**config.mk**
```make
export PLATFORM = ihp-sg13g2
export DESIGN_NAME = merlin_bus_arbiter
export DESIGN_NICKNAME = d
export VERILOG_FILES = /design/src/rtl/merlin_bus_arbiter.sv
export SDC_FILE = /design/constraint.sdc
export NUM_CORES = 1
export LEC_CHECK = 0
export BUFFER_PORTS_ARGS = -buffer_cell sg13g2_buf_2
export CAP_MARGIN = 30
export CORE_UTILIZATION = 35
export CTS_BUF_LIST = sg13g2_buf_8
export CTS_CLUSTER_SIZE = 4
export DETAILED_ROUTE_END_ITERATION = 8
export GPL_ROUTABILITY_DRIVEN = 0
export PLACE_DENSITY = 0.9
export SETUP_SLACK_MARGIN = 0.2
export SYNTH_ARGS = -nofsm -noshare
export SYNTH_HDL_FRONTEND = slang
export SYNTH_SLANG_ARGS = --single-unit
```
**constraint.sdc**
```tcl
create_clock -name clk_i -period 1.65 [get_ports clk_i]
set_input_delay 0 -clock clk_i [delete_from_list [all_inputs] [get_ports clk_i]]
set_output_delay 0 -clock clk_i [all_outputs]
set_load 0.1 [all_outputs]
```
**src/rtl/merlin_bus_arbiter.sv**
```systemverilog
// merlin_bus_arbiter: two-to-one arbiter that shares one in-order memory port
// between the instruction fetch bus and the load/store data bus. Requests and
// responses pass through combinationally. A small source FIFO remembers which
// requester issued each outstanding request, so every in-order response is
// returned to the requester that issued it.
module merlin_bus_arbiter #(
    parameter int unsigned C_MAX_OUTSTANDING_X = 2,
    parameter bit          C_ROUND_ROBIN       = 1'b0
) (
    input  logic        clk_i,
    input  logic        reset_i,
    input  logic        clk_en_i,

    // instruction bus
    input  logic        ireqvalid_i,
    output logic        ireqready_o,
    input  logic [1:0]  ireqhpl_i,
    input  logic [31:0] ireqaddr_i,
    output logic        irspvalid_o,
    input  logic        irspready_i,
    output logic        irsprerr_o,
    output logic [31:0] irspdata_o,

    // data bus
    input  logic        dreqvalid_i,
    output logic        dreqready_o,
    input  logic [1:0]  dreqhpl_i,
    input  logic [31:0] dreqaddr_i,
    input  logic        dreqwr_i,
    input  logic [1:0]  dreqsize_i,
    input  logic [31:0] dreqdata_i,
    output logic        drspvalid_o,
    input  logic        drspready_i,
    output logic        drsprerr_o,
    output logic [31:0] drspdata_o,

    // memory bus
    output logic        mreqvalid_o,
    input  logic        mreqready_i,
    output logic [1:0]  mreqhpl_o,
    output logic [31:0] mreqaddr_o,
    output logic        mreqwr_o,
    output logic [1:0]  mreqsize_o,
    output logic [31:0] mreqdata_o,
    input  logic        mrspvalid_i,
    output logic        mrspready_o,
    input  logic        mrsprerr_i,
    input  logic [31:0] mrspdata_i
);

    localparam int unsigned PTR_W = C_MAX_OUTSTANDING_X;
    localparam int unsigned LVL_W = C_MAX_OUTSTANDING_X + 1;
    localparam int unsigned DEPTH = 1 << C_MAX_OUTSTANDING_X;

    typedef enum logic {
        SRC_INSTR = 1'b0,
        SRC_DATA  = 1'b1
    } src_e;

    // tracker: one bit per outstanding request, 1 = issued by the data bus
    logic [DEPTH-1:0] track_q, track_d;
    logic [PTR_W-1:0] wptr_q, wptr_d;
    logic [PTR_W-1:0] rptr_q, rptr_d;
    logic [LVL_W-1:0] level_q, level_d;

    // arbitration history and stall hold
    src_e last_q, last_d;
    logic lock_q, lock_d;
    src_e lock_src_q, lock_src_d;

    logic space;
    logic empty;
    logic head;
    logic locked_valid;
    src_e grant;
    logic grant_valid;
    logic accept;
    logic stall;
    logic push;
    logic pop;

    // room for another outstanding request; a same-cycle pop does not count
    assign space = (level_q < LVL_W'(DEPTH));
    assign empty = (level_q == '0);
    assign head  = track_q[rptr_q];

    assign locked_valid = (lock_src_q == SRC_DATA) ? dreqvalid_i : ireqvalid_i;

    // request arbitration: locked source first, then single requester, then policy
    always_comb begin
        grant = SRC_DATA;
        if (lock_q && locked_valid) begin
            grant = lock_src_q;
        end else if (ireqvalid_i && !dreqvalid_i) begin
            grant = SRC_INSTR;
        end else if (dreqvalid_i && !ireqvalid_i) begin
            grant = SRC_DATA;
        end else if (ireqvalid_i && dreqvalid_i) begin
            if (C_ROUND_ROBIN && (last_q == SRC_DATA)) begin
                grant = SRC_INSTR;
            end else begin
                grant = SRC_DATA;
            end
        end
    end

    assign grant_valid = (grant == SRC_DATA) ? dreqvalid_i : ireqvalid_i;

    assign mreqvalid_o = space & grant_valid;
    assign ireqready_o = mreqready_i & space & (grant == SRC_INSTR);
    assign dreqready_o = mreqready_i & space & (grant == SRC_DATA);

    assign accept = mreqvalid_o & mreqready_i;
    assign stall  = mreqvalid_o & ~mreqready_i;

    // request payload mux; instruction fetches are always word loads
    always_comb begin
        if (grant == SRC_DATA) begin
            mreqhpl_o  = dreqhpl_i;
            mreqaddr_o = dreqaddr_i;
            mreqwr_o   = dreqwr_i;
            mreqsize_o = dreqsize_i;
            mreqdata_o = dreqdata_i;
        end else begin
            mreqhpl_o  = ireqhpl_i;
            mreqaddr_o = ireqaddr_i;
            mreqwr_o   = 1'b0;
            mreqsize_o = 2'b10;
            mreqdata_o = 32'h0;
        end
    end

    // response routing by tracker head; with an empty tracker responses are swallowed
    assign mrspready_o = empty | (head ? drspready_i : irspready_i);
    assign irspvalid_o = mrspvalid_i & ~empty & ~head;
    assign drspvalid_o = mrspvalid_i & ~empty & head;
    assign irsprerr_o  = mrsprerr_i;
    assign drsprerr_o  = mrsprerr_i;
    assign irspdata_o  = mrspdata_i;
    assign drspdata_o  = mrspdata_i;

    assign push = accept;
    assign pop  = mrspvalid_i & mrspready_o & ~empty;

    // next-state for tracker, arbitration history and stall lock
    always_comb begin
        track_d    = track_q;
        wptr_d     = wptr_q;
        rptr_d     = rptr_q;
        level_d    = level_q;
        last_d     = last_q;
        lock_d     = lock_q;
        lock_src_d = lock_src_q;

        if (push) begin
            track_d[wptr_q] = (grant == SRC_DATA);
            wptr_d          = wptr_q + PTR_W'(1);
        end
        if (pop) begin
            rptr_d = rptr_q + PTR_W'(1);
        end
        case ({push, pop})
            2'b10:   level_d = level_q + LVL_W'(1);
            2'b01:   level_d = level_q - LVL_W'(1);
            default: level_d = level_q;
        endcase

        if (accept) begin
            last_d = grant;
            lock_d = 1'b0;
        end else if (stall) begin
            lock_d     = 1'b1;
            lock_src_d = grant;
        end else if (lock_q && !locked_valid) begin
            lock_d = 1'b0;
        end
    end

    // state registers, frozen while clk_en_i is low
    always_ff @(posedge clk_i or posedge reset_i) begin
        if (reset_i) begin
            track_q    <= '0;
            wptr_q     <= '0;
            rptr_q     <= '0;
            level_q    <= '0;
            last_q     <= SRC_INSTR;
            lock_q     <= 1'b0;
            lock_src_q <= SRC_INSTR;
        end else if (clk_en_i) begin
            track_q    <= track_d;
            wptr_q     <= wptr_d;
            rptr_q     <= rptr_d;
            level_q    <= level_d;
            last_q     <= last_d;
            lock_q     <= lock_d;
            lock_src_q <= lock_src_d;
        end
    end

endmodule

```
### Yosys cells after proc, flatten, opt, wreduce, memory -nomap -nowiden

Cells that the tools add are included.
W data, S select, Z words.

* bits in registers: 13
* input bits: 145
* output and inout bits: 141
* logic and storage cells: 66

* add/sub/neg operators: 4
* magnitude comparators: 4
* eq/ne operators: 2
* muxes and demuxes: 19
* bitwise operators: 17
* reduce and logical (&&, ||, !) cells: 14

Operators by type and width (number)
* $mux W32: 2
* $and A1 B1 Y1: 11
* $mux W1: 11
* $reduce_and A2 Y1: 4
* $lt A2 B3 Y1 const B: 2
* $pmux W3 S2: 1
* $not A1 Y1: 5
* $add A2 B1 Y2 const B: 2
* $bwmux W4: 1
* $logic_and A1 B1 Y1: 4
* $mux W2: 2
* $add A3 B1 Y3 const B: 1
* $logic_not A3 Y1: 1
* $lt A3 B3 Y1 const B: 1
* $reduce_and A3 Y1: 1
* $reduce_bool A3 Y1: 1
* $sub A3 B1 Y3 const B: 1
* $bmux W1 S2: 1
* $demux W1 S2: 1
* $eq A2 B1 Y1 const B: 1
* $eq A2 B2 Y1 const B: 1
* $ge A2 B1 Y1 const B: 1
* $logic_not A1 Y1: 2
* $reduce_bool A2 Y1: 1
* $or A1 B1 Y1: 1

### Longest topological paths before layout

Gate-level depths: netlist of the first run.

* depth after elaboration: 10
* depth in mapped cells: 6
* mapped depth without buffers: 5

### Worst setup path after synthesis of the first run

OpenSTA, ideal clock, no wires.

* kind: register to output
* start: register lock_q
* end: output port ireqready_o
* arrival: 1.278 ns
* required time: 1.650 ns
* setup slack: 0.372 ns
* stages on the path, launching flop included: 7
* buffers on the path: 2
* path through: dfrbpq_1 -> inv_1 -> o21ai_1 -> nand2_1 -> buf_2 -> buf_1 -> nor2_1

* longest elaborated chain between the ends: 4

RTL lines
* start: declaration: RTL line 68 `logic lock_q, lock_d;`
* start signal: assignment: RTL line 195 `lock_q <= lock_d;`
* $logic_and A1 B1 Y1: RTL line 92 `if (lock_q && locked_valid) begin`
* $mux W1: RTL line 92
* $not A1 Y1: RTL line 110 `assign ireqready_o = mreqready_i & space & (grant == SRC_INSTR);`
* $and A1 B1 Y1: RTL line 110
* end: declaration: RTL line 16 `output logic ireqready_o,`

No other way between the ends.

### Worst setup path in the final report of the first run

* start: register lock_q
* end: output port mreqaddr_o[21]

* longest elaborated chain between the ends: 3

RTL lines
* $logic_and A1 B1 Y1: RTL line 92
* $mux W1: RTL line 92
* $mux W32: RTL line 118 `if (grant == SRC_DATA) begin`
* end: declaration: RTL line 41 `output logic [31:0] mreqaddr_o,`

No other way between the ends.

==> flow_summary.json, run 1 <==
{
  "initial_core_util_pct": 36.60,
  "layout_commonest_cell": "buf_2",
  "drive_above_1_share_pct": 55.81,
  "stdcell_count": 353,
  "crit_path_end_kind": "output pin",
  "finalSetupTns_ns": 0,
  "reg2reg_to": "level_q[2]",
  "clk_path_buf_depth": 2,
  "grtUsageTotal_pct": 8.282,
  "num_rows": 23,
  "maxSlewViolCount": 0,
  "vdd_drop_max_v": 0.002906,
  "required_ns": 1.65,
  "startpoint": "lock_q",
  "cp_max_fo": 8,
  "r2r_start": "rptr_q[0]",
  "cts-resized-gates": 0,
  "multi_input_area_um2": 1624,
  "die_area_um2": 15710,
  "core_area_um2": 7804,
  "holdCritPathClass": "input port to output pin",
  "hold_buffers": 0,
  "powerDensity_nw_per_um2": 580.6,
  "grt_pass1_wl_um": 14180,
  "cts-root-buf": "buf_8",
  "ant_nets": 0,
  "io_buffers": 186,
  "cts.sinks": 13,
  "period_share_pct": 80.27,
  "ys_ff_latch": 13,
  "diodes": 0,
  "p_leak_uw": 0.2581,
  "rr_worst_depth": 5,
  "wire_per_inst_um": 28.20,
  "drt_wl_total_um": 9956,
  "status": "finished clean",
  "endpoint": "mreqaddr_o[21]",
  "synth_nets": 368,
  "synth.avg_cell_area_um2": 12.81,
  "whs_ns": 0.0001109,
  "first_iter_violations": 108,
  "clk_pin_slew_ns": 0.03,
  "fin_ws_ns": 0.3255,
  "drv_fanout": 0,
  "place_ws_ns": 0.4083,
  "post-cts-setup-buffer-count": 0,
  "crit_arrival_ns": 1.32,
  "clk_latency_ns": 0.13,
  "fin_nets": 499,
  "finalHoldViolations": 0,
  "die_h_um": 125.3,
  "place_inst": 349,
  "grt_pass1_vias": 1895,
  "min_period_ns": 1.325,
  "regArea_um2": 636.9,
  "post-route-drc-count": 0,
  "antenna_found_initial": 0,
  "ys_seq_area_share_pct": 22.30,
  "pin_count": 286,
  "vias_per_cell": 5.119,
  "dieWidth_um": 125.3,
  "worst_setup_path_start_kind": "register",
  "path_class": "register to output pin",
  "dp_hpwl_um": 8921,
  "htreeDepth": 1,
  "netlist_instances": 223,
  "synthesis.area_um2": 2856,
  "overflow": 0,
  "grt_max_degree": 9,
  "tightest_slew_ns": 0.2252,
  "clock_skew_ns": 0.002274,
  "vias": 1807,
  "cts_tree": "done",
  "dr.pass1.iters": 4,
  "nWellTaps": 0,
  "yosysWarnings": 1,
  "grt_setup_unrepaired": "false",
  "rrSetupSlack_ns": 0.47,
  "drv_cap": 0,
  "fill_cells": 463,
  "area_growth_pct": 46.00,
  "max_freq_mhz": 755.0,
  "maxSlewHeadroom_pct": 91.02,
  "synth_ff_type": "dfrbpq_1",
  "synth_cell_type_count": 25,
  "final_cell_mix": "buf_2 (187), mux2_1 (40), and2_1 (35)",
  "setup_viol": 0,
  "cts_buffers": 3
}
[flip-flops by register name (all words and copies together), names as in the netlist]
register	flops
track_q	4
wptr_q	2
rptr_q	2
lock_src_q	1
level_q	3
lock_q	1
[power by group]
group / internal [µW] / total [µW] / switching [µW]
registers: 616 / 700 / 84.1
logic: 450 / 1510 / 1060
clock network: 136 / 209 / 72.8
total: 1200 / 2420 / 1220
[cell usage after synthesis (3+ instances only)]
| library cell | n | share of area (%) |
|---|---|---|
| dfrbpq_1 | 13 | 22 |
| nand2_1 | 6 | 1.5 |
| xnor2_1 | 6 | 3.0 |
| nor2_1 | 7 | 1.8 |
| and2_1 | 35 | 11 |
| nand2b_1 | 3 | 0.95 |
| buf_1 | 71 | 18 |
| nor3_1 | 4 | 1.3 |
| o21ai_1 | 6 | 1.9 |
| mux2_1 | 40 | 25 |
| a21oi_1 | 6 | 1.9 |
| nand3_1 | 4 | 1.3 |
| inv_1 | 5 | 0.95 |
[through the flow]
step | total power, µW | utilization, % | instance area (µm²)
final | 2421 | 53.43 | 4169
after global routing | 2520 | 53.43 | 4169
after CTS | 2433 | 53.38 | 4166
after detailed placement | 2217 | 52.41 | 4090
after global placement | 2194 | 52.41 | 4090
after floorplan | 2178 | - | 2856
[worst min path at each step]
stage | slack (ns) | startpoint | cells after the start | to
6_report | 0.0001 | mrspdata_i[7] | 0 | drspdata_o[7]
5_1_grt | 0.001 | mrspdata_i[31] | 0 | drspdata_o[31]
4_1_cts | 0.0005 | mrspdata_i[31] | 0 | drspdata_o[31]
3_5_place_dp | 0.0005 | mrspdata_i[31] | 0 | drspdata_o[31]
3_3_place_gp | 0.0005 | mrspdata_i[31] | 0 | drspdata_o[31]
2_1_floorplan | 0.09 | dreqvalid_i | 2 | lock_src_q
[final cells by class]
type,count,share of cell area [%]
Inverter,5,0.6527
Clock inverter,1,0.1305
Clock buffer,3,1.697
Multi-Input combinational cell,130,38.95
Sequential cell,13,15.27
Timing Repair Buffer,201,43.30
[critical path: stages (launching register included)]
cell and delay [ns]:
dfrbpq_1 0.18, inv_1 0.05, o21ai_1 0.15, nand2_2 0.13
buf_1 0.14, buf_1 0.16, mux2_1 0.17, buf_2 0.22
[layer usage]
layer	wire [µm]	track usage [%]
Metal3	4522	13.25
Metal2	5251	20.27
Metal5	0	0
Metal4	182	0.5479
[logic make-up (layout without fill, tap and decap cells)]
| family | Yosys count | after routing | synth area share (%) |
|---|---|---|---|
| buffers and inverters | 80 | 210 | 20.97 |
| multiplexers | 42 | 42 | 27.45 |
| XOR/XNOR | 6 | 6 | 3.050 |
| AO/OA/AOI/OAI | 13 | 13 | 4.257 |
| AND/OR/NAND/NOR | 69 | 69 | 21.98 |
| flip-flops | 13 | 13 | 22.30 |
Note: power is estimated with default switching activity, not from simulation.
==> run 2: changes to the inputs <==
--- a/config.mk
+++ b/config.mk
@@ -5,14 +5,15 @@
 export SDC_FILE = /design/constraint.sdc
 export NUM_CORES = 1
 export LEC_CHECK = 0
+export ABC_AREA = 1
 export BUFFER_PORTS_ARGS = -buffer_cell sg13g2_buf_2
 export CAP_MARGIN = 30
-export CORE_UTILIZATION = 35
+export CORE_UTILIZATION = 29
 export CTS_BUF_LIST = sg13g2_buf_8
 export CTS_CLUSTER_SIZE = 4
 export DETAILED_ROUTE_END_ITERATION = 8
 export GPL_ROUTABILITY_DRIVEN = 0
-export PLACE_DENSITY = 0.9
+export PLACE_DENSITY = 0.8
 export SETUP_SLACK_MARGIN = 0.2
 export SYNTH_ARGS = -nofsm -noshare
 export SYNTH_HDL_FRONTEND = slang
==> constraint.sdc (replaced) <==
create_clock -name clk_i -period 1.2 [get_ports clk_i]
set_input_delay 0 -clock clk_i [delete_from_list [all_inputs] [get_ports clk_i]]
set_output_delay 0 -clock clk_i [all_outputs]
set_load 0.1 [all_outputs]
==> run 2 against run 1 <==
Net effect:
- the flow now finishes with violations (negative setup slack)
- cell area rose by 79%
- clock skew barely moved
- largest power group unchanged
- synthesized area fell by 1.9%
- count of clock-buffer cells in the layout did not move
- combinational power rose to 2.9 times the previous value
==> flow_summary.json, run 2 <==
{
  "status": "finished, violations left",
  "violations": "negative setup slack",
  "yosys.area_share.simple_pct": 26.55,
  "die_h_um": 133.3,
  "synth_nets": 382,
  "clock_skew_ns": 0.002268,
  "period_share_pct": 107.7,
  "dp_hpwl_um": 11100,
  "grt_pass1_wl_um": 17990,
  "fin_ws_ns": -0.09196,
  "cp_top_family": "simple AND/OR/NAND/NOR gates",
  "drv_cap": 0,
  "synth_compound_area_share_pct": 3.433,
  "powerDensity_nw_per_um2": 767.4,
  "grt_pass1_vias": 2152,
  "maxSlewViolCount": 0,
  "cp_common_cell": "nand2_2",
  "yosysTopAreaCellShare_pct": 22.73,
  "synth_mux_area_share_pct": 22.02,
  "synthXorXnorAreaFrac_pct": 3.109,
  "worst-path-buf-inv": 1,
  "pin_count": 286,
  "synthesis.area_um2": 2801,
  "num_rows": 25,
  "path_class": "register to register",
  "regArea_um2": 642.3,
  "p_leak_uw": 0.2509,
  "cp_slowest_stage_delay_ns": 0.21,
  "worst_setup_path_start_kind": "register",
  "fin_nets": 541,
  "die_area_um2": 17760,
  "diodes": 0,
  "place_ws_ns": 0.01079,
  "slowest_stage": "dfrbpq_2",
  "ys_top_cells_by_count": "buf_1 (73), nor2b_1 (35), mux2_1 (34)",
  "holdCritPathClass": "input port to output pin",
  "min_period_ns": 1.292,
  "post-route-drc-count": 0,
  "drv_fanout": 0,
  "layout_commonest_cell": "buf_2",
  "setup_viol": 3,
  "overflow": 0,
  "largest_register": "track_q",
  "crit_chain": "inv_4 -> nand2_2 -> nand3_1 -> nand2_2 -> nand2_2 -> nand2_2 -> nand3_1 -> a21oi_2 -> nand3_1 -> nand2_2",
  "cts_tree": "done",
  "area_growth_pct": 166.3,
  "clk_pin_slew_ns": 0.03,
  "crit_path_end_kind": "register",
  "synth.avg_cell_area_um2": 11.82,
  "vias_per_cell": 5.534,
  "final_cell_mix": "buf_2 (120), buf_16 (72), nor2b_2 (35)",
  "finalHoldViolations": 0,
  "htreeDepth": 1,
  "fill_cells": 313,
  "required_ns": 1.21,
  "antenna_found_initial": 0,
  "ant_nets": 0,
  "drt_wl_total_um": 14850,
  "drive_above_1_share_pct": 77.97,
  "finalSetupTns_ns": -0.2367,
  "vias": 2186,
  "hold_buffers": 0,
  "synth_area_leaders": "dfrbpq_1 (23%), mux2_1 (22%), buf_1 (19%)",
  "grtUsageTotal_pct": 9.584,
  "synth_comb_area_leader": "simple AND/OR/NAND/NOR gates",
  "first_iter_violations": 152,
  "synth_ff_type": "dfrbpq_1",
  "maxSlewHeadroom_pct": 91.36,
  "grt_setup_unrepaired": "true",
  "synth_cell_type_count": 21,
  "nWellTaps": 0,
  "cts-root-buf": "buf_8",
  "synth_most_common_cell": "buf_1",
  "cts_buffers": 3,
  "io_buffers": 186,
  "netlist_instances": 237,
  "clk_latency_ns": 0.13,
  "clk_path_buf_depth": 2,
  "max_freq_mhz": 774.0,
  "dieWidth_um": 133.3,
  "ys_ff_latch": 13,
  "grt_max_degree": 9,
  "crit_arrival_ns": 1.30,
  "yosysWarnings": 1,
  "dr.pass1.iters": 4,
  "cts.sinks": 13,
  "ys_seq_area_share_pct": 22.73,
  "cp_max_fo": 5,
  "vdd_drop_max_v": 0.01027,
  "wire_per_inst_um": 37.59,
  "yosys.area.top_type": "dfrbpq_1",
  "core_area_um2": 9253,
  "multi_input_area_um2": 1789,
  "initial_core_util_pct": 30.27,
  "reg_top3": "track_q (4), level_q (3)",
  "tightest_slew_ns": 0.2167,
  "largest_reg_flops": 4
}
run 2: area by class of cell:
cell class              count  area share [%]
repair buffers            228           65.05
inverters                  14           1.338
multi-input cells         136           23.98
flip-flops and latches     13           8.611
clock buffers               3          0.9487
clock inverters             1         0.07297
run 2: cell families after synthesis:
family,after synthesis
buffers and inverters,88
and+or+nand+nor,86
muxes,34
DFF,13
AOI/OAI and AO/OA,10
xor gates and xnor gates,6
run 2: where the power goes:
part | switching, µW | total [µW] | internal [µW]
sequential | 120 | 996 | 876
combinational | 2370 | 4440 | 2070
clock | 103 | 290 | 187
total | 2590 | 5720 | 3130
run 2: worst paths after layout:
path / startpoint / endpoint / slack [ns] / depth (start not counted)
setup / recovery: rptr_q[0] / level_q[2] / -0.09 / 10
hold / removal: mrspdata_i[25] / drspdata_o[25] / 0.0001 / 0
setup reg to reg: rptr_q[0] / level_q[2] / -0.09 / 10
hold reg to reg: track_q[1] / track_q[1] / 0.31 / 2
max in group asynchronous: reset_i / level_q[0] / 0.70 / 3
min in group asynchronous: reset_i / track_q[3] / 0.22 / 2
run 2: metrics by stage:
step	cells	total power, µW	cell area (µm²)	hold slack, ns	util (%)
floorplan	237	3448	2923	0.1303	-
global placement	365	4402	6154	0.0005385	66.51
detailed placement	365	4497	6154	0.0005385	66.51
CTS	386	5148	6757	0.0005385	73.02
global route	395	5898	7459	0.0009357	80.61
finish	395	5724	7459	0.0001111	80.61
run 2: layer usage:
layer   vias to the layer above  routed length (µm)  GRT usage [%]  share of wire, %
Metal1                     1016                   -              -                 -
Metal2                     1050                8717          26.56                59
Metal3                      118                5247          12.71                35
Metal4                        2                 882         0.9269               5.9
Metal5                        -                   0              0                 0
run 2: repair_timing:
action | CTS | global route
setup buffers | 17 | 9
hold endpoints to repair | 0 | 0
gates resized for setup | 78 | 65
setup endpoints to repair | 73 | 82
pin swaps | 5 | 14
run 2: worst register-to-register path: stages (launching register included):
cell and delay [ns]:
dfrbpq_2 0.21, inv_4 0.04, nand2_2 0.04, nand3_1 0.13, nand2_2 0.08, nand2_2 0.06
nand2_2 0.07, nand3_1 0.17, a21oi_2 0.17, nand3_1 0.14, nand2_2 0.06
==> run 3: changes to the inputs <==
--- a/config.mk
+++ b/config.mk
@@ -8,12 +8,12 @@
 export ABC_AREA = 1
 export BUFFER_PORTS_ARGS = -buffer_cell sg13g2_buf_2
 export CAP_MARGIN = 30
-export CORE_UTILIZATION = 29
+export CORE_MARGIN = 20
+export CORE_UTILIZATION = 34
 export CTS_BUF_LIST = sg13g2_buf_8
 export CTS_CLUSTER_SIZE = 4
 export DETAILED_ROUTE_END_ITERATION = 8
-export GPL_ROUTABILITY_DRIVEN = 0
-export PLACE_DENSITY = 0.8
+export PLACE_DENSITY = 0.88
 export SETUP_SLACK_MARGIN = 0.2
 export SYNTH_ARGS = -nofsm -noshare
 export SYNTH_HDL_FRONTEND = slang
==> constraint.sdc (replaced) <==
create_clock -name clk_i -period 1.5 [get_ports clk_i]
set_input_delay 0 -clock clk_i [delete_from_list [all_inputs] [get_ports clk_i]]
set_output_delay 0 -clock clk_i [all_outputs]
set_load 0.1 [all_outputs]
==> run 3 against run 2 <==
Net effect:
- the run now ends clean
- count of clock-buffer cells in the layout stayed put
- sequential power is 21% lower
- clock skew is 0.0015 ns lower
- critical path depth is 4 lower
- utilization is 20 points lower
- total power is 43% lower
- cell area is 37% lower
- die area is 3.7% lower
- register-to-register slack better by 0.40 ns
- routed wire length is 25% lower
- hold slack hardly changed
- largest power group unchanged
==> flow_summary.json, run 3 (synthesis results as in run 2) <==
{
  "tightest_slew_ns": 0.2228,
  "vias": 1854,
  "overflow": 0,
  "holdCritPathClass": "input port to output pin",
  "reg_top3": "track_q (4), level_q (3)",
  "crit_path_end_kind": "output pin",
  "p_leak_uw": 0.2477,
  "vias_per_cell": 5.011,
  "num_rows": 23,
  "fin_ws_ns": 0.2627,
  "post-route-drc-count": 0,
  "grtUsageTotal_pct": 8.413,
  "clk_latency_ns": 0.13,
  "dieWidth_um": 130.8,
  "grt_setup_unrepaired": "true",
  "area_growth_pct": 68.91,
  "dr.pass1.iters": 4,
  "clk_pin_slew_ns": 0.03,
  "place_ws_ns": 0.2694,
  "setup_viol": 0,
  "io_buffers": 186,
  "drv_cap": 0,
  "dp_hpwl_um": 9941,
  "vdd_drop_max_v": 0.007687,
  "cts_tree": "done",
  "max_freq_mhz": 808.2,
  "ant_nets": 0,
  "nWellTaps": 0,
  "core_area_um2": 7845,
  "drv_fanout": 0,
  "r2r_start": "level_q[2]",
  "largest_reg_flops": 4,
  "dpl_cell_area_um2": 4516,
  "fin_nets": 516,
  "path_class": "register to output pin",
  "final_cell_mix": "buf_2 (156), nor2b_1 (35), mux2_1 (34)",
  "die_h_um": 130.8,
  "cts.sinks": 13,
  "pin_count": 286,
  "fill_cells": 404,
  "initial_core_util_pct": 35.71,
  "antenna_found_initial": 0,
  "worst_setup_path_start_kind": "register",
  "endpoint": "mreqaddr_o[15]",
  "layout_commonest_cell": "buf_2",
  "required_ns": 1.50,
  "maxSlewHeadroom_pct": 91.12,
  "grt_pass1_wl_um": 15480,
  "grt_max_degree": 9,
  "status": "finished clean",
  "cts-root-buf": "buf_8",
  "startpoint": "lock_src_q",
  "fin_area_um2": 4732,
  "die_area_um2": 17100,
  "powerDensity_nw_per_um2": 694.2,
  "min_period_ns": 1.237,
  "fin_util_pct": 60.31,
  "drive_above_1_share_pct": 55.68,
  "rrSetupSlack_ns": 0.31,
  "cp_max_fo": 8,
  "grt_pass1_vias": 1889,
  "clock_skew_ns": 0.0007649,
  "finalHoldViolations": 0,
  "rr_worst_depth": 10,
  "wire_per_inst_um": 30.08,
  "diodes": 0,
  "htreeDepth": 1,
  "reg2reg_to": "track_q[3]",
  "finalSetupTns_ns": 0,
  "maxSlewViolCount": 0,
  "largest_register": "track_q",
  "drt_wl_total_um": 11130,
  "cts_buffers": 3,
  "crit_arrival_ns": 1.24,
  "period_share_pct": 82.49,
  "gp_congestion": 0.6592,
  "clk_path_buf_depth": 2,
  "first_iter_violations": 74
}
==> run 3: changes by cell type in the layout (fill, tap and decap cells not counted), sizes merged <==
| cell | delta |
|---|---|
| buf | -25 |
==> run 3: stage by stage <==
| stage | hold WS, ns | total power (µW) | cells |
|---|---|---|---|
| 2_1_floorplan | 0.1303 | 2705 | 237 |
| 3_3_place_gp | 0.0005371 | 2933 | 363 |
| 3_5_place_dp | 0.0005371 | 2986 | 363 |
| 4_1_cts | 0.0005371 | 3262 | 367 |
| 5_1_grt | 0.001022 | 3400 | 370 |
| 6_report | 0.0001092 | 3285 | 370 |
==> run 3: worst max-delay path: stages, from the launching register on <==
cell and delay [ns]:
dfrbpq_1 0.19, nand2_1 0.06, nand3_1 0.15, buf_2 0.17
buf_2 0.16, mux2_1 0.16, buf_2 0.21
==> run 3: worst min path at each step <==
stage	startpoint	endpoint	slack [ns]	cells past startpoint
2_1_floorplan	clk_en_i	lock_q	0.13	2
3_3_place_gp	mrspdata_i[9]	drspdata_o[9]	0.0005	0
3_5_place_dp	mrspdata_i[9]	drspdata_o[9]	0.0005	0
4_1_cts	mrspdata_i[9]	drspdata_o[9]	0.0005	0
5_1_grt	mrspdata_i[9]	irspdata_o[9]	0.001	0
6_report	mrspdata_i[26]	drspdata_o[26]	0.0001	0
==> run 3: layout make-up <==
class                           count  area (µm²)  share of cell area (%)
Timing Repair Buffer              203        2373                   50.15
Clock inverter                      1       5.443                  0.1150
Inverter                           14       81.65                   1.725
Multi-Input combinational cell    136        1562                   33.01
Clock buffer                        3       70.76                   1.495
Sequential cell                    13       638.7                   13.50
==> run 3: per-layer routing <==
metal	track usage, %	up-vias	routed length, µm
Metal1	-	965	-
Metal2	21.59	833	5941
Metal5	0	-	0
Metal3	12.87	56	4916
Metal4	0.3566	0	270
==> run 3: where the power goes <==
group | internal, µW | switching, µW
clock | 150 | 88.3
combinational | 708 | 1560
sequential | 696 | 86.5
total | 1550 | 1730
==> run 3: timing repair <==
| item | in CTS | in global routing |
|---|---|---|
| hold buffers | 0 | 0 |
| pin swaps | 0 | 2 |
| gates resized for setup | 15 | 11 |
| setup endpoints to repair | 22 | 51 |
| setup buffers | 0 | 3 |
